==> src/rtl/ss_pkg.sv <==
// Shared constants, state encoding and sizing helpers
// for the SS systolic-array sequencing controller.
package ss_pkg;

   localparam int DW   = 16;
   localparam int AW   = 40;
   localparam int NMAX = 4;

   typedef enum logic [2:0] {
      IDLE,
      LOAD,
      FEED,
      DRAIN,
      OUT
   } state_t;

   function automatic logic [2:0] dim(input logic size);
      return size ? 3'd4 : 3'd2;
   endfunction

   function automatic logic [5:0] feed_len(input logic [2:0] n);
      return 6'(3 * n) - 6'd2;
   endfunction

endpackage

==> src/rtl/ss_array_ctrl_if.sv <==
// Controller-to-array bus: edge lanes, control strobes
// and the accumulator readback.
interface ss_array_ctrl_if;

   logic                                              arr_clr;
   logic                                              arr_en;
   logic [ss_pkg::NMAX*ss_pkg::DW-1:0]                arr_north;
   logic [ss_pkg::NMAX*ss_pkg::DW-1:0]                arr_west;
   logic [ss_pkg::NMAX*ss_pkg::NMAX*ss_pkg::AW-1:0]   arr_result;

   modport master (
      output arr_clr,
      output arr_en,
      output arr_north,
      output arr_west,
      input  arr_result
   );

   modport slave (
      input  arr_clr,
      input  arr_en,
      input  arr_north,
      input  arr_west,
      output arr_result
   );

endinterface

==> src/rtl/ss_skew_feeder.sv <==
// Diagonal skew of a buffered matrix onto NMAX edge lanes
// for feed cycle t; west selects X rows, else W columns.
module ss_skew_feeder
   import ss_pkg::*;
(
   input  logic [NMAX*NMAX*DW-1:0] mat,
   input  logic [2:0]              n,
   input  logic [3:0]              t,
   input  logic                    west,
   output logic [NMAX*DW-1:0]      lanes
);

   always_comb begin
      int k;
      int idx;
      lanes = '0;
      k     = 0;
      idx   = 0;
      for (int l = 0; l < NMAX; l++) begin
         k = int'(t) - l;
         if (l < int'(n) && k >= 0 && k < int'(n)) begin
            idx = west ? (l * NMAX + k) : (k * NMAX + l);
            lanes[l*DW +: DW] = mat[idx*DW +: DW];
         end
      end
   end

endmodule

==> src/rtl/ss_array_ctrl.sv <==
// Buffers a serial W/X stream, feeds the systolic array
// with skewed edges, then streams the accumulators out.
module ss_array_ctrl
   import ss_pkg::*;
(
   input  logic                  clk,
   input  logic                  rst_n,
   input  logic                  in_valid,
   input  logic [DW-1:0]         matrix,
   input  logic                  matrix_size,
   output logic                  busy,
   ss_array_ctrl_if.master       arr,
   output logic                  out_valid,
   output logic [AW-1:0]         out_value
);

   state_t state_q, state_n;
   logic [5:0] cnt_q, cnt_n;
   logic       size_q;
   logic [2:0] n;
   logic [5:0] nn;
   logic       wr;
   logic       isx;
   logic [5:0] e;
   logic [4:0] waddr;
   logic [3:0] ridx;
   logic       clr_q;

   logic [DW-1:0]           mem [2*NMAX*NMAX];
   logic [NMAX*NMAX*DW-1:0] w_flat, x_flat;
   logic [NMAX*DW-1:0]      north_l, west_l;
   logic [NMAX*DW-1:0]      north_q, west_q;
   logic [AW-1:0]           out_q;

   assign n  = dim(size_q);
   assign nn = size_q ? 6'd16 : 6'd4;

   always_comb begin
      state_n = state_q;
      cnt_n   = cnt_q;
      wr      = 1'b0;
      unique case (state_q)
         IDLE: begin
            if (in_valid) begin
               state_n = LOAD;
               cnt_n   = 6'd1;
               wr      = 1'b1;
            end
         end
         LOAD: begin
            if (in_valid) begin
               wr = 1'b1;
               if (cnt_q == (nn << 1) - 6'd1) begin
                  state_n = FEED;
                  cnt_n   = '0;
               end else begin
                  cnt_n = cnt_q + 6'd1;
               end
            end
         end
         FEED: begin
            if (cnt_q == feed_len(n) - 6'd1) begin
               state_n = DRAIN;
               cnt_n   = '0;
            end else begin
               cnt_n = cnt_q + 6'd1;
            end
         end
         DRAIN: begin
            state_n = OUT;
            cnt_n   = '0;
         end
         OUT: begin
            if (cnt_q == nn - 6'd1) begin
               state_n = IDLE;
               cnt_n   = '0;
            end else begin
               cnt_n = cnt_q + 6'd1;
            end
         end
         default: begin
            state_n = IDLE;
            cnt_n   = '0;
         end
      endcase
   end

   // Beat index splits into W/X half, then row/col by size.
   always_comb begin
      isx = (cnt_q >= nn);
      e   = isx ? (cnt_q - nn) : cnt_q;
      if (size_q)
         waddr = {isx, e[3:2], e[1:0]};
      else
         waddr = {isx, 1'b0, e[1], 1'b0, e[0]};
   end

   always_ff @(posedge clk) begin
      if (wr)
         mem[waddr] <= matrix;
   end

   always_comb begin
      w_flat = '0;
      x_flat = '0;
      for (int i = 0; i < NMAX * NMAX; i++) begin
         w_flat[i*DW +: DW] = mem[i];
         x_flat[i*DW +: DW] = mem[NMAX*NMAX + i];
      end
   end

   ss_skew_feeder u_north (
      .mat   (w_flat),
      .n     (n),
      .t     (cnt_n[3:0]),
      .west  (1'b0),
      .lanes (north_l)
   );

   ss_skew_feeder u_west (
      .mat   (x_flat),
      .n     (n),
      .t     (cnt_n[3:0]),
      .west  (1'b1),
      .lanes (west_l)
   );

   assign ridx = size_q ? cnt_n[3:0]
                        : {1'b0, cnt_n[1], 1'b0, cnt_n[0]};

   // Lanes and result are registered from next-state so
   // they line up with the cycle the state is entered.
   always_ff @(posedge clk or negedge rst_n) begin
      if (!rst_n) begin
         state_q <= IDLE;
         cnt_q   <= '0;
         size_q  <= 1'b0;
         clr_q   <= 1'b0;
         north_q <= '0;
         west_q  <= '0;
         out_q   <= '0;
      end else begin
         state_q <= state_n;
         cnt_q   <= cnt_n;
         clr_q   <= (state_q == IDLE) && in_valid;
         if ((state_q == IDLE) && in_valid)
            size_q <= matrix_size;
         north_q <= (state_n == FEED) ? north_l : '0;
         west_q  <= (state_n == FEED) ? west_l : '0;
         out_q   <= (state_n == OUT)
                    ? arr.arr_result[ridx*AW +: AW] : '0;
      end
   end

   assign busy          = (state_q != IDLE);
   assign arr.arr_clr   = clr_q;
   assign arr.arr_en    = (state_q == FEED);
   assign arr.arr_north = north_q;
   assign arr.arr_west  = west_q;
   assign out_valid     = (state_q == OUT);
   assign out_value     = out_q;

endmodule

==> src/flat_wrapper.sv <==
// flat-port wrapper written by rule: the top's interface ports become plain ports
module ss_array_ctrl_flat import ss_pkg::*;
  (clk, rst_n, in_valid, matrix, matrix_size, busy, out_valid, out_value, arr_arr_clr, arr_arr_en, arr_arr_north, arr_arr_west, arr_arr_result);
  ss_array_ctrl_if arr_i ();
  input  logic clk;
  input  logic rst_n;
  input  logic in_valid;
  input  logic [DW-1:0] matrix;
  input  logic matrix_size;
  output logic busy;
  output logic out_valid;
  output logic [AW-1:0] out_value;
  output wire logic [$bits(arr_i.arr_clr)-1:0] arr_arr_clr;
  output wire logic [$bits(arr_i.arr_en)-1:0] arr_arr_en;
  output wire logic [$bits(arr_i.arr_north)-1:0] arr_arr_north;
  output wire logic [$bits(arr_i.arr_west)-1:0] arr_arr_west;
  input wire logic [$bits(arr_i.arr_result)-1:0] arr_arr_result;
  assign arr_arr_clr = arr_i.arr_clr;
  assign arr_arr_en = arr_i.arr_en;
  assign arr_arr_north = arr_i.arr_north;
  assign arr_arr_west = arr_i.arr_west;
  assign arr_i.arr_result = arr_arr_result;
  ss_array_ctrl u_core (.clk(clk), .rst_n(rst_n), .in_valid(in_valid), .matrix(matrix), .matrix_size(matrix_size), .busy(busy), .arr(arr_i), .out_valid(out_valid), .out_value(out_value));
endmodule
==> config.mk <==
export PLATFORM = ihp-sg13g2
export DESIGN_NAME = ss_array_ctrl_flat
export DESIGN_NICKNAME = d
export VERILOG_FILES = /design/src/rtl/ss_pkg.sv /design/src/rtl/ss_array_ctrl_if.sv /design/src/rtl/ss_skew_feeder.sv /design/src/rtl/ss_array_ctrl.sv /design/src/flat_wrapper.sv
export SDC_FILE = /design/constraint.sdc
export NUM_CORES = 1
export LEC_CHECK = 0
export ABC_AREA = 1
export BUFFER_PORTS_ARGS = -buffer_cell sg13g2_buf_2
export CORE_MARGIN = 24
export CORE_UTILIZATION = 55
export CTS_CLUSTER_SIZE = 7
export DETAILED_ROUTE_END_ITERATION = 12
export GPL_TIMING_DRIVEN = 1
export PLACE_DENSITY_LB_ADDON = 0.2
export SLEW_MARGIN = 20
export SYNTH_ARGS = -nofsm -noshare
export SYNTH_HDL_FRONTEND = slang
export SYNTH_SLANG_ARGS = --single-unit
==> constraint.sdc <==
create_clock -name clk -period 2.23 [get_ports clk]
set_input_delay 0.223 -clock clk [delete_from_list [all_inputs] [get_ports clk]]
set_output_delay 0.223 -clock clk [all_outputs]
set_load 0.05 [all_outputs]
# Yosys cells after proc, flatten, opt, wreduce, memory -nomap -nowiden
# Memory sizes are Yosys's and may differ from the RTL's.
# Index checks and enable logic that the tools add are counted.
# totals
regBits,179
mem_count,1
wordCells,104
ramBits,512
# mem_list
name,depth,word_bits,rd,rd_ports_with_merged_regs,wr,line_no,source
u_core.mem,32,16,32,0,1,ss_array_ctrl.sv:29,logic [DW-1:0] mem [2*NMAX*NMAX];
# op_classes
n_shift,9
n_lt_le_gt_ge,13
multipliers,2
mux,32
n_addsub,15
reduce_logical,13
n_eq_ne,11
# op_table
op,count
$shiftx 256x12->16,3
$shiftx 256x32->16,3
$shiftx 640x11->40,1
$shiftx 256x11->16,1
$shiftx 256x9->16,1
$mux 16,8
$mux 64,2
$mux 40,1
$mux 6,5
$pmux 6 s4,1
$eq 6x6->1,3
$mux 3,6
$add 7x3->8 const B,2
$ge 5x1->1 const B,3
$lt 5x4->1,3
$pmux 3 s5,1
$add 5x5->6 const A,2
$mux 4,3
$sub 6x1->6 const B,2
$sub 4x2->5 const B,2
$eq 3x2->1 const B,3
$logic_and 1x1->1,9
$add 7x2->8 const B,1
$mul 4x3->7 const B,1
21 further kinds,28

# Depth between registers and ports, before layout
# logic_depth
ltp_word,13
mapped_depth,20
depth_no_buf,16

# By module
# Synthesis repeated with hierarchy kept, for this count alone.
# unflattened
cells_unflattened,8367
hier_area_um2,103966.4
# by_module_without_submodules
mod,area_per_inst_um2,seq_area_each_um2,instances,cells_each
ss_array_ctrl,59449.9,33851.3,1,3677
ss_skew_feeder at u_core.u_north,22769.5,0.0,1,2374
ss_skew_feeder at u_core.u_west,21747.0,0.0,1,2316

# Worst setup path before layout
# OpenSTA, ideal clock, no wires.
# synth_timing
kind,reg-to-reg
from,reg u_core.state_q[0]
to,reg u_core.out_q[0] (netlist: u_core.out_value[0])
stages_incl_launch_ff,16
path_buffers,6
arrival_ns,1.607
required_time_ns,2.106
path_slack_ns,0.500
setup_time_ns,0.124
path_cell_list,dfrbpq_1 > buf_4 > nor3_2 > inv_1 > nand3_1 > nand2_2 > nand2_2 > buf_8 > nand2_2 > buf_8 > buf_16 > buf_16 > buf_8 > mux2_1 > o21ai_1 > a21oi_1
# synth_via
elab_chain_cells,6
# synth_lines
item,line_no,source
start: declaration,ss_array_ctrl.sv:17,"state_t state_q, state_n;"
start signal: assignment,ss_array_ctrl.sv:143,state_q <= state_n;
$eq 3x3->1 (*),--,
via out_valid,flat_wrapper.sv:11,output logic out_valid;
$pmux 6 s4,ss_array_ctrl.sv:42,unique case (state_q)
$mux 4,ss_array_ctrl.sv:128,assign ridx = size_q ? cnt_n[3:0]
$mul 4x3->7,ss_array_ctrl.sv:151,? arr.arr_result[ridx*AW +: AW] : '0;
$shiftx 640x11->40,ss_array_ctrl.sv:151,
$mux 40 (*),ss_array_ctrl.sv:151,
end signal: assignment,ss_array_ctrl.sv:150,out_q <= (state_n == OUT)
end: declaration,ss_array_ctrl.sv:33,logic [AW-1:0] out_q;
# Mark *: on every way through the listed nets, which the timed path passes. The rest lies on a longest branch.
# A chain may end at the register's enable or synchronous reset.

# Final worst setup path
# layout_timing
from,reg u_core.state_q[1]
to,reg u_core.out_q[12] (netlist: u_core.out_value[12])
# layout_via
elab_chain_cells,6
# layout_lines
item,line_no
$eq 3x3->1 (tied with other cells),ss_array_ctrl.sv:42
$pmux 6 s4,ss_array_ctrl.sv:42
$mux 4,ss_array_ctrl.sv:128
$mul 4x3->7,ss_array_ctrl.sv:151
$shiftx 640x11->40,ss_array_ctrl.sv:151
$mux 40 (*),ss_array_ctrl.sv:151
# Mark *: on every way between the ends. The rest lies on a longest branch, timed or not.

==> impl_metrics.py <==
metrics = {
    "min_path": {
        "holdCritStartpoint": "matrix[7]",
        "hp-class": "primary input to flop",
        "hold_depth": 3,
        "hold_end": "u_core.mem[23][7]$_DFFE_PP_",
    },
    "floorplan": {
        "ioPinCount": 832,
        "die_height_um": 397.3,
        "fp.dieW_um": 397.3,
        "n_tap_cell": 0,
        "std_cell_rows": 91,
        "fp.coreArea_um2": 120000,
        "dieArea_um2": 157800,
        "start_util_pct": 55.89,
    },
    "critical_path": {
        "rr_endpoint": "u_core.out_value[12]$_DFF_PN0_",
        "crit_required_ps": 2460,
        "worstSetupStartpointType": "flop",
        "worstSetupEndpointType": "flop",
        "r2r_cells": 18,
        "cp.arrival_ps": 2410,
        "critPathKind": "flop to flop",
        "r2r_setup_slack_ps": 50,
        "r2r-start": "u_core.state_q[1]$_DFF_PN0_",
        "cp_max_fo": 8,
    },
    "routing": {
        "drc_errors": 0,
        "vias": 38560,
        "drt-initial-drc-count": 3514,
        "ant_nets": 0,
        "routedWlPerCell_um": 34.88,
        "avgViaCountPerCell": 6.214,
        "drt_wl_total_um": 216400,
        "first_pass_iters": 5,
    },
    "flow_run": {
        "cap_violations": 0,
    },
    "logic_synthesis": {
        "ys_warn_count": 1,
        "synth_most_common_cell": "nand2_1",
        "synth_top_area_share_pct": 50.46,
        "yosysTopAreaCell": "dfrbpq_1",
        "synthCells": 4487,
        "yosysUniqueCellTypes": 34,
        "avgSynthCellArea_um2": 14.95,
        "syn_area_um2": 67090,
        "synthFlopType": "dfrbpq_1",
        "synth_seq_cells": 691,
        "yosys-top-cells-count": "nand2_1 (918), dfrbpq_1 (691), o21ai_1 (634)",
        "synthTopCellsByArea": "dfrbpq_1 (50%), nand2_1 (9.9%), o21ai_1 (8.6%), a21oi_1 (6.5%), nand3_1 (3.4%)",
        "ys_seq_area_share_pct": 50.46,
    },
    "pwr": {
        "ir_worst_vdd_mv": 15.65,
        "leakage_nw": 2735,
        "power_density_nw_per_um2": 584.5,
    },
    "timing": {
        "period_share_pct": 97.65,
        "fmax_ghz": 0.4592,
        "whs_ps": 84.35,
        "slew_headroom_pct": 81.07,
        "fin_tns_setup_ps": 0,
        "fin_skew_ps": 13.13,
        "worstMarginPinSlew_ps": 474.7,
        "drv_fanout": 1,
        "fin_crit_ps": 2178,
        "slew_viol_final": 0,
        "final_hold_viol_count": 0,
        "setup_viol": 0,
        "rsz0062_at_grt": "true",
    },
    "finish": {
        "insertedDiodeCount": 0,
        "drive_gt1_share_pct": 18.34,
        "area_growth_pct": 26.52,
        "nets": 6853,
    },
    "global_route": {
        "grt_pass1_vias": 36720,
        "grt_pass1_wl_um": 301500,
        "grt_max_degree": 17,
        "antenna_found_initial": 2,
        "grt-ovfl-total": 0,
        "grt_util_all_layers_pct": 17.02,
    },
    "clocking": {
        "h-tree-depth": 4,
        "cts_sinks": 691,
        "clk_path_buf_depth": 3,
        "cts_hold_buffers": 0,
        "numCtsBuffers": 116,
        "clkTransAtPathRegs_ps": 30,
        "cts-root-buf": "buf_16",
        "clk_latency_ps": 350,
        "cts_tree": "built",
    },
    "place": {
        "gp_congestion": 0.7379,
        "hpwl_um": 180400,
        "io_buffers": 831,
    },
    "outcome": {
        "status": "complete, but fails checks",
        "violations": "max-fanout violations",
    },
}
==> registers in the layout (all words and copies together), names as in the netlist <==
signal and flops:
u_core.out_value 40, u_core.arr.arr_north 64, u_core.cnt_q 6, u_core.mem 512, u_core.size_q 1, u_core.state_q 3, u_core.arr.arr_west 64, u_core.arr.arr_clr 1
==> worst max-delay path, cell delays in order, from the launching register on <==
cell and delay (ps):
dfrbpq_1 200, nor2_2 130, nand2_2 120, nor2_2 100, inv_2 50, nand3_1 70
nand2_2 50, nand2_2 70, nand2_2 110, inv_4 100, buf_8 100, buf_4 120
buf_4 120, nor2_1 40, o21ai_1 190, buf_2 130, nand2_1 50, o21ai_1 200
nor2_1 80
==> how the worst max path moves through the flow <==
stage,to,from,depth (start not counted)
after floorplan,u_core.out_value[0]$_DFF_PN0_,u_core.state_q[0]$_DFF_PN0_,15
after global placement,u_core.out_value[12]$_DFF_PN0_,u_core.state_q[1]$_DFF_PN0_,18
after detailed placement,u_core.out_value[12]$_DFF_PN0_,u_core.state_q[1]$_DFF_PN0_,18
after CTS,u_core.out_value[12]$_DFF_PN0_,u_core.state_q[1]$_DFF_PN0_,18
after global routing,u_core.arr.arr_north[30]$_DFF_PN0_,u_core.cnt_q[4]$_DFFE_PN0P_,15
final,u_core.out_value[12]$_DFF_PN0_,u_core.state_q[1]$_DFF_PN0_,18
==> per-stage QoR <==
step / power [W] / std cells / utilization (%) / setup slack (ps) / area (um2)
2_1_floorplan: 0.03222 / 4998 / - / 499.5 / 70800
3_3_place_gp: 0.03634 / 6067 / 65.72 / 81.96 / 78880
3_5_place_dp: 0.03668 / 6068 / 65.72 / 49.48 / 78890
4_1_cts: 0.04903 / 6198 / 70.60 / 23.87 / 84750
5_1_grt: 0.05153 / 6205 / 70.71 / -44.10 / 84880
6_report: 0.04961 / 6205 / 70.71 / 52.41 / 84880
==> per-layer routing <==
layer | global-route usage, % | wire length (um) | share of wire, %
Metal2 | 40.34 | 100000 | 46
Metal3 | 26.55 | 93220 | 43
Metal4 | 2.297 | 21110 | 9.8
Metal5 | 0.3927 | 2072 | 0.96
==> where the power goes <==
group	internal (W)	switching [W]	total [W]
Combinational	0.00559	0.0104	0.0160
Clock	0.00838	0.00395	0.0123
Sequential	0.0204	0.000854	0.0213
Total	0.0344	0.0152	0.0496
==> final cells by class <==
type / instances / area [um2]
Clock buffer: 129 / 5851
Timing Repair Buffer: 1514 / 13060
Sequential cell: 691 / 33850
Clock inverter: 1 / 7.258
Multi-Input combinational cell: 3159 / 27280
Inverter: 199 / 1109
Fill cell: 5770 / 35160
Tie cell: 512 / 3716
==> cells by family after synthesis <==
group / after synthesis / synth area share, %
muxes: 20 / 0.5409
other: 1 / 0.01082
buffers and inverters: 636 / 8.898
DFF: 691 / 50.46
xor gates and xnor gates: 5 / 0.1082
AOI/OAI and AO/OA: 1203 / 16.66
and+or+nand+nor: 1931 / 23.32
==> timing repair <==
item                       CTS  global route
setup buffers                0             7
gates resized for setup      0            22
setup endpoints to repair    0            45
==> cell usage in the layout (no fill, tap or decap), types with 130 or more instances in the layout <==
master	n
buf_16	130
buf_2	917
nand2b_1	215
o21ai_1	634
inv_1	189
a21oi_1	484
tiehi	512
nor2_1	303
nor2b_1	179
nand2_1	917
nand3_1	254
buf_1	565
dfrbpq_1	691
No activity file was read; power rests on OpenSTA's default activity.
